<file path="config.mk">
export PLATFORM = asap7
export DESIGN_NAME = instruction_fetch
export DESIGN_NICKNAME = d
export VERILOG_FILES = /design/src/rtl/instruction_fetch.sv
export SDC_FILE = /design/constraint.sdc
export NUM_CORES = 1
export LEC_CHECK = 0
export ABC_AREA = 1
export ABC_CLOCK_PERIOD_IN_PS = 520
export BUFFER_PORTS_ARGS = -buffer_cell BUFx2_ASAP7_75t_R
export CAP_MARGIN = 20
export CORE_MARGIN = 2
export CORE_UTILIZATION = 48
export CORNER = BC
export CTS_CLUSTER_DIAMETER = 10
export DETAILED_ROUTE_END_ITERATION = 7
export GPL_ROUTABILITY_DRIVEN = 0
export PLACE_DENSITY_LB_ADDON = 0.1
export SLEW_MARGIN = 40
export SYNTH_ARGS = -nofsm -noshare
export SYNTH_HDL_FRONTEND = slang
export SYNTH_SLANG_ARGS = --single-unit
</file>
<file path="constraint.sdc">
# times in ps, capacitances in fF
create_clock -name i_clk -period 520 [get_ports i_clk]
set_input_delay 104 -clock i_clk [delete_from_list [all_inputs] [get_ports i_clk]]
set_output_delay 104 -clock i_clk [all_outputs]
set_load 1 [all_outputs]
</file>
<file path="src/rtl/instruction_fetch.sv">
// Instruction fetch stage with a registered-memory slot tracker, a redirect path and a HALT stop.
// Zero-cycle memory enable; instruction k reaches IF/ID on the second advancing edge; decode stall or pause holds all state.
module instruction_fetch #(
   parameter int DATA_WIDTH = 32,
   parameter int DATA_DEPTH = 128
) (
   input  logic                  i_clk,
   input  logic                  i_reset,
   input  logic                  i_valid,
   input  logic                  i_stall,
   input  logic                  i_jump,
   input  logic                  i_branch_taken,
   input  logic [DATA_WIDTH-1:0] i_jump_target,
   input  logic [DATA_WIDTH-1:0] i_branch_target,
   input  logic [DATA_WIDTH-1:0] i_instruction,
   output logic [DATA_WIDTH-1:0] o_pc,
   output logic                  o_imem_valid,
   output logic [DATA_WIDTH-1:0] o_if_id_instruction,
   output logic [DATA_WIDTH-1:0] o_if_id_pc_plus1,
   output logic                  o_if_id_valid,
   output logic                  o_halted
);

   typedef enum logic [1:0] {IDLE, RUN, HALTED} state_t;

   localparam logic [DATA_WIDTH-1:0] DEPTH_W = DATA_WIDTH'(DATA_DEPTH);

   state_t                state_q, state_d;
   logic [DATA_WIDTH-1:0] pc_q, pc_d;
   logic [DATA_WIDTH-1:0] slot_pc_q, slot_pc_d;
   logic                  slot_vld_q, slot_vld_d;
   logic [DATA_WIDTH-1:0] ifid_ins_q, ifid_ins_d;
   logic [DATA_WIDTH-1:0] ifid_pc1_q, ifid_pc1_d;
   logic                  ifid_vld_q, ifid_vld_d;

   logic                  run, halt_now, redirect, advance;
   logic [DATA_WIDTH-1:0] target;

   assign run      = (state_q == RUN);
   assign halt_now = run & slot_vld_q & (i_instruction[31:26] == 6'b111111);
   assign redirect = run & i_valid & (i_jump | i_branch_taken);
   assign advance  = run & i_valid & ~i_stall & ~redirect & ~halt_now;
   assign target   = i_jump ? i_jump_target : i_branch_target;

   always_comb begin
      state_d    = state_q;
      pc_d       = pc_q;
      slot_pc_d  = slot_pc_q;
      slot_vld_d = slot_vld_q;
      ifid_ins_d = ifid_ins_q;
      ifid_pc1_d = ifid_pc1_q;
      ifid_vld_d = ifid_vld_q;
      case (state_q)
         IDLE: begin
            if (i_valid) state_d = RUN;
         end
         RUN: begin
            // Redirect wins over stall and over a HALT word sitting in the slot.
            if (redirect) begin
               pc_d       = target % DEPTH_W;
               slot_vld_d = 1'b0;
               ifid_vld_d = 1'b0;
            end else if (halt_now && i_valid && !i_stall) begin
               ifid_ins_d = i_instruction;
               ifid_pc1_d = slot_pc_q + 1'b1;
               ifid_vld_d = 1'b1;
               slot_vld_d = 1'b0;
               state_d    = HALTED;
            end else if (advance) begin
               pc_d       = (pc_q >= DEPTH_W - 1'b1) ? '0 : pc_q + 1'b1;
               slot_pc_d  = pc_q;
               slot_vld_d = 1'b1;
               ifid_ins_d = i_instruction;
               ifid_pc1_d = slot_pc_q + 1'b1;
               ifid_vld_d = slot_vld_q;
            end
         end
         HALTED: begin
            if (!i_stall) ifid_vld_d = 1'b0;
         end
         default: state_d = IDLE;
      endcase
   end

   always_ff @(posedge i_clk) begin
      if (i_reset) begin
         state_q    <= IDLE;
         pc_q       <= '0;
         slot_pc_q  <= '0;
         slot_vld_q <= 1'b0;
         ifid_ins_q <= '0;
         ifid_pc1_q <= '0;
         ifid_vld_q <= 1'b0;
      end else begin
         state_q    <= state_d;
         pc_q       <= pc_d;
         slot_pc_q  <= slot_pc_d;
         slot_vld_q <= slot_vld_d;
         ifid_ins_q <= ifid_ins_d;
         ifid_pc1_q <= ifid_pc1_d;
         ifid_vld_q <= ifid_vld_d;
      end
   end

   assign o_pc                = pc_q;
   assign o_imem_valid        = advance & ~i_reset;
   assign o_if_id_instruction = ifid_ins_q;
   assign o_if_id_pc_plus1    = ifid_pc1_q;
   assign o_if_id_valid       = ifid_vld_q;
   assign o_halted            = (state_q == HALTED);

endmodule

</file>
==> impl_results.md, run 1 <==
* Outcome: finished, final reports clean
* Total net switching power at between 0.09 and 0.1 mW
* Worst EP required at between 400 and 500 ps
* Die Span Y at roughly 14 um
* Filler cell count at roughly 500
* Layout cell share with drive strength beyond 1 at between 30% and 40%
* Peak VDD IR at 2.25 mV
* Slowest CP cell: NAND2x1
* Post-synth top area share at 38.1%
* Initial DRT Pass Iterations at 2
* GRT Max-Usage Layer: M2
* Period utilization at 70.9%
* Lkg Pwr at 33.8 nW
* # setup viols final at 0
* Ranking of synthesized cells by area: DFFHQNx1, NAND2x1, BUFx2
* Sw Ratio at between 20% and 30%
* Worst EP arrival at between 200 and 300 ps
* Postcts setup bufs at 0
* WHS Endpoint: slot_pc_q[6]$_SDFFE_PP0P_
* Dpl hpwl at ~810 um
* Chip width at 13.7 um
* WL per Instance at 1.80 um
* First-pass GRT wire length at ~1600 um
* FF+latch area at ~17 um^2
* Unrepaired setup endpoints after global routing: false
* Worst R2R End: o_if_id_instruction[11]$_SDFFE_PP0P_
* CTS tree: built
* Max incr delay on CP at roughly 39 ps
* Post-Synthesis Cells at around 380
* Cell mode on critical path: BUFx2
* Cell area after synthesis at 45.2 um^2
* Area Growth Syn to Fin at 21.9%
* Initial Util at around half
* Sequential share of power at around 43%
* Setup_tns at 0 ps
* Highest clock rate at 2.71 GHz
* Clock Tree Buf Depth at 2
* Ys async rst share at 0%
* Worst-path clk slew at between 20 and 25 ps
* HP Start: o_pc[6]$_SDFFE_PP0P_
* Yosys top cell by area: DFFHQNx1
* Die ar. at 188 um^2
* IO Count at around 200
* Total clock sinks at 59
* Class of the most critical setup path: input port to output pin
* DRC Markers at 0
* Mean Syn Cell Area at about 0.12 um^2
* Total gr overflow at 0
* Clk Latency, worst-skew pair at around 46 ps
* Grt M4 use at under 10%
* Port buffer count at 115
* Largest fanout on the critical path at 11
* Shortest period the worst path allows at between 300 and 400 ps
* Vias per inst at 5.62
* Hold buffers post-CTS at 0
* Final Core Density at roughly 60%
* Worst R2R Setup Slack at approximately 270 ps
* Resized cells post-CTS at 0
* H-tree levels at 3
* Post-synthesis sequential area ratio at between 30% and 40%
* Final wirelength at 990 um
* Num CTS Buffers at 9
* Ant diodes at 0
* Largest net degree at the start of global routing at around 40
* Endpoints failing hold at 0
* CP endpoint kind: output pin
* Power Density at about 7500 mW/mm^2
* Worst Hold Class: flop to flop
* CTS root buffer: BUFx2
* Vias in the first global route at between 2000 and 3000
* Area of the multi-input gates at 20.2 um^2
* Int Power at ~0.32 mW
* M2 Track Usage GR at between 10% and 20%
* Max Cap Violations at 0
* Antenna viol nets, final at 0
* R2r worst-path depth at 6
* Worst-Margin Slew at between 150 and 200 ps
* Hold Path Depth at 2
* RR Startpoint: state_q[1]$_SDFFE_PP0P_
* Synth cell types at 26
* Critical path launch point type: input port
* Max Slew Vio Count at 0
* Flops & latches, synth at slightly below 60
* Synth Flop Type: DFFHQNx1
* Nets at approximately 580
* Row Count at 35
* Gate power share at roughly a tenth
* Core box area at between 90 and 100 um^2
* Worst Clk Skew at ~4.1 ps
* Iteration-0 DRC Markers at 27
* Synth warnings at 1
* Crit path cell chain: BUFx2 -> INVx1 -> AOI21x1 -> NOR2x2 -> NAND2x1 -> NOR2x1 -> BUFx2
* DR vias at roughly 3100
* All-Layer GR Usage at around 6.3%
* Clock Power Share at 47.6%
* M3 usage at between 10% and 20%
* Max-Slew Margin vs Limit at 48.0%
[cells in the mapped netlist, types with 2 or more instances]
master and n:
AND2x2 10, AND3x1 8, AO21x1 7, AO22x1 29
AO22x2 8, AOI21x1 17, BUFx2 56, BUFx6f 3
DFFHQNx1 59, INVx1 67, INVx2 3, NAND2x1 53
NAND2x2 2, NAND3x1 4, NOR2x1 17, NOR2x2 3
OA21x2 2, OAI21x1 14, XOR2x2 7
[layout by cell type, fill, tap and decap left out]
cell type / instances
BUFx12: 2
OR4x1: 1
AND2x4: 1
INVx3: 3
XNOR2x2: 1
AND3x1: 8
NOR2x2: 3
AOI21x1: 17
BUFx2: 124
INVx2: 3
AO22x2: 8
TIELOx1: 35
DFFHQNx1: 59
NAND2x1: 53
XOR2x2: 7
AO22x1: 29
OA21x2: 2
BUFx24: 3
OAI21x1: 14
AO21x1: 7
NOR3x1: 1
NAND3x1: 4
INVx1: 67
AND2x2: 10
NAND2x2: 2
NOR2x1: 17
[layout make-up]
class | count | share of cell area, %
Tap cell | 70 | 3.71
Multi-Input combinational cell | 185 | 36.6
Clock inverter | 2 | 0.265
Inverter | 71 | 5.77
Clock buffer | 14 | 4.42
Tie cell | 35 | 2.78
Sequential cell | 59 | 31.2
Timing Repair Buffer | 115 | 15.2
[through the flow]
stage	cells	instance area [um^2]	hold slack, ps	total power [mW]	setup slack (ps)
final	551	55.1	44.9	0.412	151
after global routing	551	55.1	46.7	0.423	140
after CTS	551	55.1	44.9	0.414	149
after detailed placement	535	52.5	44.2	0.223	149
after global placement	535	52.5	43.9	0.223	150
after floorplan	410	46.7	42.8	0.216	209
[state kept, by name, indices dropped and copies added (netlist names)]
register	count
o_if_id_instruction	32
o_if_id_pc_plus1	9
o_if_id_valid	1
o_pc	7
slot_pc_q	7
slot_vld_q	1
state_q	2
[power by group through the flow]
| stage | Clock, mW | Sequential, mW | Combinational, mW |
|---|---|---|---|
| 6_report | 0.196 | 0.176 | 0.0395 |
| 5_1_grt | 0.204 | 0.177 | 0.0422 |
| 3_5_place_dp | 0 | 0.183 | 0.0393 |
| 2_1_floorplan | 0 | 0.183 | 0.0330 |
| 3_3_place_gp | 0 | 0.183 | 0.0390 |
| 4_1_cts | 0.198 | 0.176 | 0.0395 |
[worst max-delay path: cells and delay by family]
| family | cells | cell delay, ps |
|---|---|---|
| AOI/OAI and AO/OA | 1 | 22 |
| buffers and inverters | 3 | 62 |
| and+or+nand+nor | 3 | 73 |
[metal layers]
layer  up-vias  wire (um)
M2        1517        423
M7           -          0
M1        1293          -
M5           0         69
M6           0          0
M3         199        391
M4          87        105
[how the worst max path moves through the flow]
stage | start | end | slack, ps | cells after the start
final | i_jump | o_imem_valid | 151 | 7
after global routing | i_jump | o_imem_valid | 140 | 7
after CTS | i_jump | o_imem_valid | 149 | 7
after detailed placement | i_jump | o_imem_valid | 149 | 7
after global placement | i_jump | o_imem_valid | 150 | 7
after floorplan | i_valid | o_imem_valid | 209 | 6
[cells by family (layout without fill, tap and decap cells)]
group                  after synthesis  after routing  synth area share [%]
AO/OA/AOI/OAI                       77             77                  20.8
AND/OR/NAND/NOR                    100            100                  21.0
flip-flops                          59             59                  38.1
other                                1             35                0.0968
XOR/XNOR                             8              8                  2.84
buffers and inverters              131            202                  17.2
Power figures use the tool's default switching activity.
==> inputs of run 2 (changes only) <==
Settings changed: ABC_CLOCK_PERIOD_IN_PS 520 to 309, CORE_UTILIZATION 48 to 40.
Clock period 520 ps to 309 ps, I/O delays scaled along.
==> run 2 against run 1 <==
  * Sequential power increased by 69%
  * Global-route usage decreased by 0.79 points
  * Power increased by 57%
  * Critical path type is now flop to output pin
  * Critical endpoint unchanged
  * Largest cell class unchanged
==> impl_results.md, run 2 (synthesis results as in run 1) <==
* Pwr Total at 0.646 mW (+57%)
* M3 WL post-DR at 410 um (+4.9%)
* Lkg Pwr at 33.5 nW (-0.78%)
* Antenna viol nets, final at 0 (unchanged)
* M2 WL at 389 um (-8.0%)
* Dpl ws at 44.3 ps (-105 ps)
* CP endpoint kind: output pin
* Worst-path clk slew at 27 ps (+2 ps)
* Vias in the first global route at 2874 (+0.070%)
* H-tree levels at 3 (unchanged)
* First-pass GRT wire length at 1530 um (-1.3%)
* Die Span Y at 14.6 um (+6.8%)
* Max Cap Violations at 0 (unchanged)
* Clk Latency, worst-skew pair at 46 ps (about the same)
* DR vias at 3027 (-2.2%)
* Cell mode on critical path: NOR2x2
* Max incr delay on CP at 49 ps (+11 ps)
* Worst Clk Skew at 3.81 ps (-0.305 ps)
* Max Slew Vio Count at 0 (unchanged)
* Cell Count, Final, Fillers Out at 559 (+1.5%)
* Largest net degree at the start of global routing at 41 (unchanged)
* WL per Instance at 1.78 um (-0.93%)
* Period utilization at 87.6%
* # setup viols final at 0 (unchanged)
* Slowest CP cell: DFFHQNx1
* Power Density at 11700 mW/mm^2 (+56%)
* Max FFs per register at 32 (unchanged)
* Layout Cell Area excl Fill at 55.2 um^2 (+0.24%)
* Layout cell share with drive strength beyond 1 at 35.4% (+0.27 points)
* Placed Cells at 543 (+1.5%)
* Final Core Density at 51.1% (-9.5 points)
* All-Layer GR Usage at 5.55% (-0.79 points)
* Dpl cell area at 52.9 um^2 (+0.67%)
* Num CTS Buffers at 9 (unchanged)
* Highest clock rate at 3.69 GHz
* Initial Util at 41.8% (-7.9 points)
* Worst Hold Class: input port to flop
* Final wirelength at 995 um (+0.51%)
* Worst EP required at 247 ps (-169 ps)
* Chip width at 14.6 um (+6.8%)
* Largest fanout on the critical path at 6 (-5)
* Worst EP arrival at 209 ps (-56 ps)
* CTS root buffer: BUFx2
* Endpoints failing hold at 0 (unchanged)
* Critical path launch point type: flop
* Unrepaired setup endpoints after global routing: false
* Peak VDD IR at 4.51 mV (+100%)
* Port buffer count at 115 (unchanged)
* Setup_tns at 0 ps (unchanged)
* Ant diodes at 0 (unchanged)
* Setup WS post-layout at 38.2 ps (-113 ps)
* CTS tree: built
* Crit path cell chain: INVx2 -> NOR2x2 -> NAND2x2 -> NOR2x2 -> NAND2x1 -> NOR2x1 -> BUFx2
* Area Growth Syn to Fin at 22.2%
* Core box area at 108 um^2 (+19%)
* Dpl hpwl at 827 um (+1.9%)
* Row Count at 38 (+8.6%)
* Worst hold slack at 24.8 ps (-20.1 ps)
* Most common cell after layout, fill and taps aside: BUFx2
* Shortest period the worst path allows at 271 ps
* Resized cells post-CTS at 0 (unchanged)
* Outcome: finished, final reports clean
* Worst-Margin Slew at 65.0 ps (-101 ps)
* Total clock sinks at 59 (unchanged)
* Max-Slew Margin vs Limit at 79.7% (+32 points)
* Hold buffers post-CTS at 0 (unchanged)
* Class of the most critical setup path: flop to output pin
* Nets at 580 (+0.35%)
* Most frequent cells in the layout: BUFx2, INVx1, DFFHQNx1
* Filler cell count at 602 (+19%)
* Vias per inst at 5.42 (-3.6%)
* Initial DRT Pass Iterations at 2 (unchanged)
* Iteration-0 DRC Markers at 38 (+41%)
* Total gr overflow at 0 (unchanged)
* Die ar. at 214 um^2 (+14%)
* M4 wire length at 114 um (+8.6%)
* Clock Tree Buf Depth at 2 (unchanged)
* DRC Markers at 0 (unchanged)
* IO Count at 201 (unchanged)
* Postcts setup bufs at 0 (unchanged)
run 2: layout make-up:
class	instances	area [um^2]	share of cell area (%)
tie	35	1.53	2.77
sequential	59	17.2	31.2
multi-input combinational	185	20.2	36.5
clock inverter	4	0.598	1.08
timing repair buffer	117	8.56	15.5
clock buffer	12	1.76	3.20
tap	76	2.22	4.01
inverter	71	3.18	5.76
run 2: metal layers:
| layer | vias up | track usage, % | share of wire [%] |
|---|---|---|---|
| M6 | 2 | 0 | 0 |
| M3 | 192 | 9.89 | 41 |
| M1 | 1297 | - | - |
| M2 | 1446 | 11.6 | 39 |
| M5 | 4 | 2.39 | 8.0 |
| M4 | 86 | 3.52 | 11 |
| M7 | - | 0 | 0 |
run 2: critical path: cells and delay by family, from the launching register on:
kind | cells | cell delay, ps
simple gates | 5 | 80
flops | 1 | 49
buf+inv | 2 | 30
run 2: worst paths after layout:
path / slack, ps / depth (start not counted) / from / end
max: 38 / 7 / state_q[1]$_SDFFE_PP0P_ / o_imem_valid
min: 25 / 2 / i_instruction[15] / o_if_id_instruction[15]$_SDFFE_PP0P_
max reg2reg: 104 / 7 / state_q[1]$_SDFFE_PP0P_ / o_if_id_instruction[7]$_SDFFE_PP0P_
min reg2reg: 41 / 2 / o_pc[6]$_SDFFE_PP0P_ / slot_pc_q[6]$_SDFFE_PP0P_
run 2: where the power goes:
part,internal [mW],switching (mW)
logic,0.0288,0.0380
registers,0.294,0.00333
clock network,0.157,0.125
total,0.479,0.167
==> inputs of run 3 (changes only) <==
Settings changed: BUFFER_PORTS_ARGS -buffer_cell BUFx2_ASAP7_75t_R to default, CORE_UTILIZATION 40 to 54, DONT_BUFFER_PORTS from default to 1.
==> run 3 against run 2 <==
  * Die area down 19%
  * Wire length down 13%
  * Clock power down 2%
  * Sequential share of layout area up 6.1 points
  * Largest cell class unchanged
==> impl_results.md, run 3 (synthesis results as in run 1) <==
* Placed Cells at 417 (-23%)
* Layout Cell Area excl Fill at 46.2 um^2 (-16%)
* Worst R2R Setup Slack at 104 ps (about the same)
* Hold buffers post-CTS at 0 (unchanged)
* Port buffer count at 0 (-100%)
* Filler cell count at 452 (-25%)
* Initial Util at 55.9% (+14 points)
* Worst EP arrival at 220 ps (+11 ps)
* Peak VDD IR at 4.00 mV (-11%)
* Total gr overflow at 0 (unchanged)
* Endpoints failing hold at 0 (unchanged)
* Largest fanout on the critical path at 8 (+2)
* Gate power share at 7.3% (-3.0 points)
* Core box area at 80.8 um^2 (-25%)
* Ant diodes at 0 (unchanged)
* Max Cap Violations at 0 (unchanged)
* Most common cell after layout, fill and taps aside: INVx1
* Final wirelength at 870 um (-13%)
* HP Start: i_reset
* Worst R2R End: o_if_id_instruction[1]$_SDFFE_PP0P_
* Sw Ratio at 24.3% (-1.5 points)
* Int Power at 0.469 mW (-2.2%)
* Worst Hold Class: input port to flop
* Unrepaired setup endpoints after global routing: false
* Clk Latency, worst-skew pair at 47 ps (about the same)
* Worst-path clk slew at 26 ps (about the same)
* Resized cells post-CTS at 0 (unchanged)
* RR Startpoint: state_q[1]$_SDFFE_PP0P_
* Clock Power Share at 44.8% (+1.1 points)
* Critical path launch point type: flop
* Dpl cell area at 44.1 um^2 (-17%)
* Worst hold slack at 8.87 ps (-16.0 ps)
* Power Density at 13400 mW/mm^2 (+15%)
* Vias per inst at 6.08 (+12%)
* CP endpoint kind: output pin
* Worst Clk Skew at 6.17 ps (+2.36 ps)
* Setup WS post-layout at 27.4 ps (-10.8 ps)
* Worst EP required at 247 ps (about the same)
* # setup viols final at 0 (unchanged)
* Dpl hpwl at 712 um (-14%)
* Outcome: finished, final reports clean
* Area Growth Syn to Fin at 2.26%
* CTS root buffer: BUFx2
* Pwr Total at 0.619 mW (-4.1%)
* Largest net degree at the start of global routing at 41 (unchanged)
* Highest clock rate at 3.55 GHz (-3.8%)
* Final Core Density at 57.2% (+6.1 points)
* Iteration-0 DRC Markers at 18 (-53%)
* Die Span Y at 13.1 um (-10%)
* R2r worst-path depth at 7 (unchanged)
* Die ar. at 173 um^2 (-19%)
* Clock Tree Buf Depth at 2 (unchanged)
* Vias in the first global route at 2430 (-15%)
* All-Layer GR Usage at 6.03% (+0.48 points)
* Layout cell share with drive strength beyond 1 at 15.0% (-20 points)
* Initial DRT Pass Iterations at 3 (+1)
* Max-Slew Margin vs Limit at 69.2% (-10 points)
* Cell Count, Final, Fillers Out at 433 (-23%)
* Sequential share of power at 47.9% (+1.9 points)
* Antenna viol nets, final at 0 (unchanged)
* Num CTS Buffers at 9 (unchanged)
* Max Slew Vio Count at 0 (unchanged)
* WL per Instance at 2.01 um (+13%)
* Max FFs per register at 32 (unchanged)
* IO Count at 201 (unchanged)
* DRC Markers at 0 (unchanged)
* Worst-Margin Slew at 98.4 ps (+33.4 ps)
* Row Count at 33 (-13%)
* Total clock sinks at 59 (unchanged)
* Total net switching power at 0.151 mW (-9.6%)
* DR vias at 2631 (-13%)
* Postcts setup bufs at 0 (unchanged)
* Most frequent cells in the layout: INVx1, DFFHQNx1, NAND2x1
* Nets at 464 (-20%)
* H-tree levels at 3 (unchanged)
* Hold Path Depth at 1 (-1)
* Setup_tns at 0 ps (unchanged)
* Period utilization at 91.1% (+3.5 points)
* Chip width at 13.1 um (-10%)
* Shortest period the worst path allows at 282 ps (+10.8 ps)
* Class of the most critical setup path: flop to output pin
* Lkg Pwr at 26.8 nW (-20%)
* WHS Endpoint: state_q[0]$_SDFFE_PP0P_
* First-pass GRT wire length at 1340 um (-12%)
* Dpl ws at 69.4 ps (+25.2 ps)
* CTS tree: built
## run 3: changes by cell type in the layout (fill, tap and decap cells not counted)
cell / before / now
BUFx2: 124 / 9
BUFx3: 2 / 1
BUFx4f: 0 / 1
CKINVDCx5p33: 1 / 0
INVx3: 2 / 3
INVx5: 2 / 1
## run 3: routing by layer
layer / routed length [um] / global-route usage, %
M7: 0 / 0
M6: 0 / 0
M5: 79 / 3.13
M4: 127 / 4.88
M3: 338 / 9.93
M2: 325 / 12.1
## run 3: how the worst max path moves through the flow
| stage | from | slack [ps] | to | cells after the start |
|---|---|---|---|---|
| after floorplan | i_valid | 82 | o_imem_valid | 6 |
| after global placement | i_valid | 70 | o_imem_valid | 6 |
| after detailed placement | i_jump | 69 | o_imem_valid | 5 |
| after CTS | state_q[1]$_SDFFE_PP0P_ | 26 | o_imem_valid | 6 |
| after global routing | state_q[1]$_SDFFE_PP0P_ | 15 | o_imem_valid | 6 |
| final | state_q[1]$_SDFFE_PP0P_ | 27 | o_imem_valid | 6 |
## run 3: layout make-up
cell class | count | area (um^2) | share of cell area [%]
Multi-Input combinational cell | 185 | 20.2 | 43.6
Sequential cell | 59 | 17.2 | 37.2
Inverter | 71 | 3.18 | 6.88
Tap cell | 66 | 1.92 | 4.16
Clock buffer | 13 | 1.88 | 4.07
Tie cell | 35 | 1.53 | 3.31
Clock inverter | 3 | 0.248 | 0.536
Timing Repair Buffer | 1 | 0.0875 | 0.189
## run 3: critical path: stages (launching register included)
cell	delay [ps]
DFFHQNx1	49
INVx2	13
NOR2x2	15
NAND2x2	18
NOR2x2	18
NAND2x1	39
NOR2x1	16
## run 3: power groups by stage
stage                     combinational (mW)  sequential [mW]  clock [mW]
after floorplan                       0.0555            0.309           0
after global placement                0.0444            0.309           0
after detailed placement              0.0445            0.309           0
after CTS                             0.0447            0.297       0.279
after global routing                  0.0483            0.297       0.289
final                                 0.0450            0.297       0.277
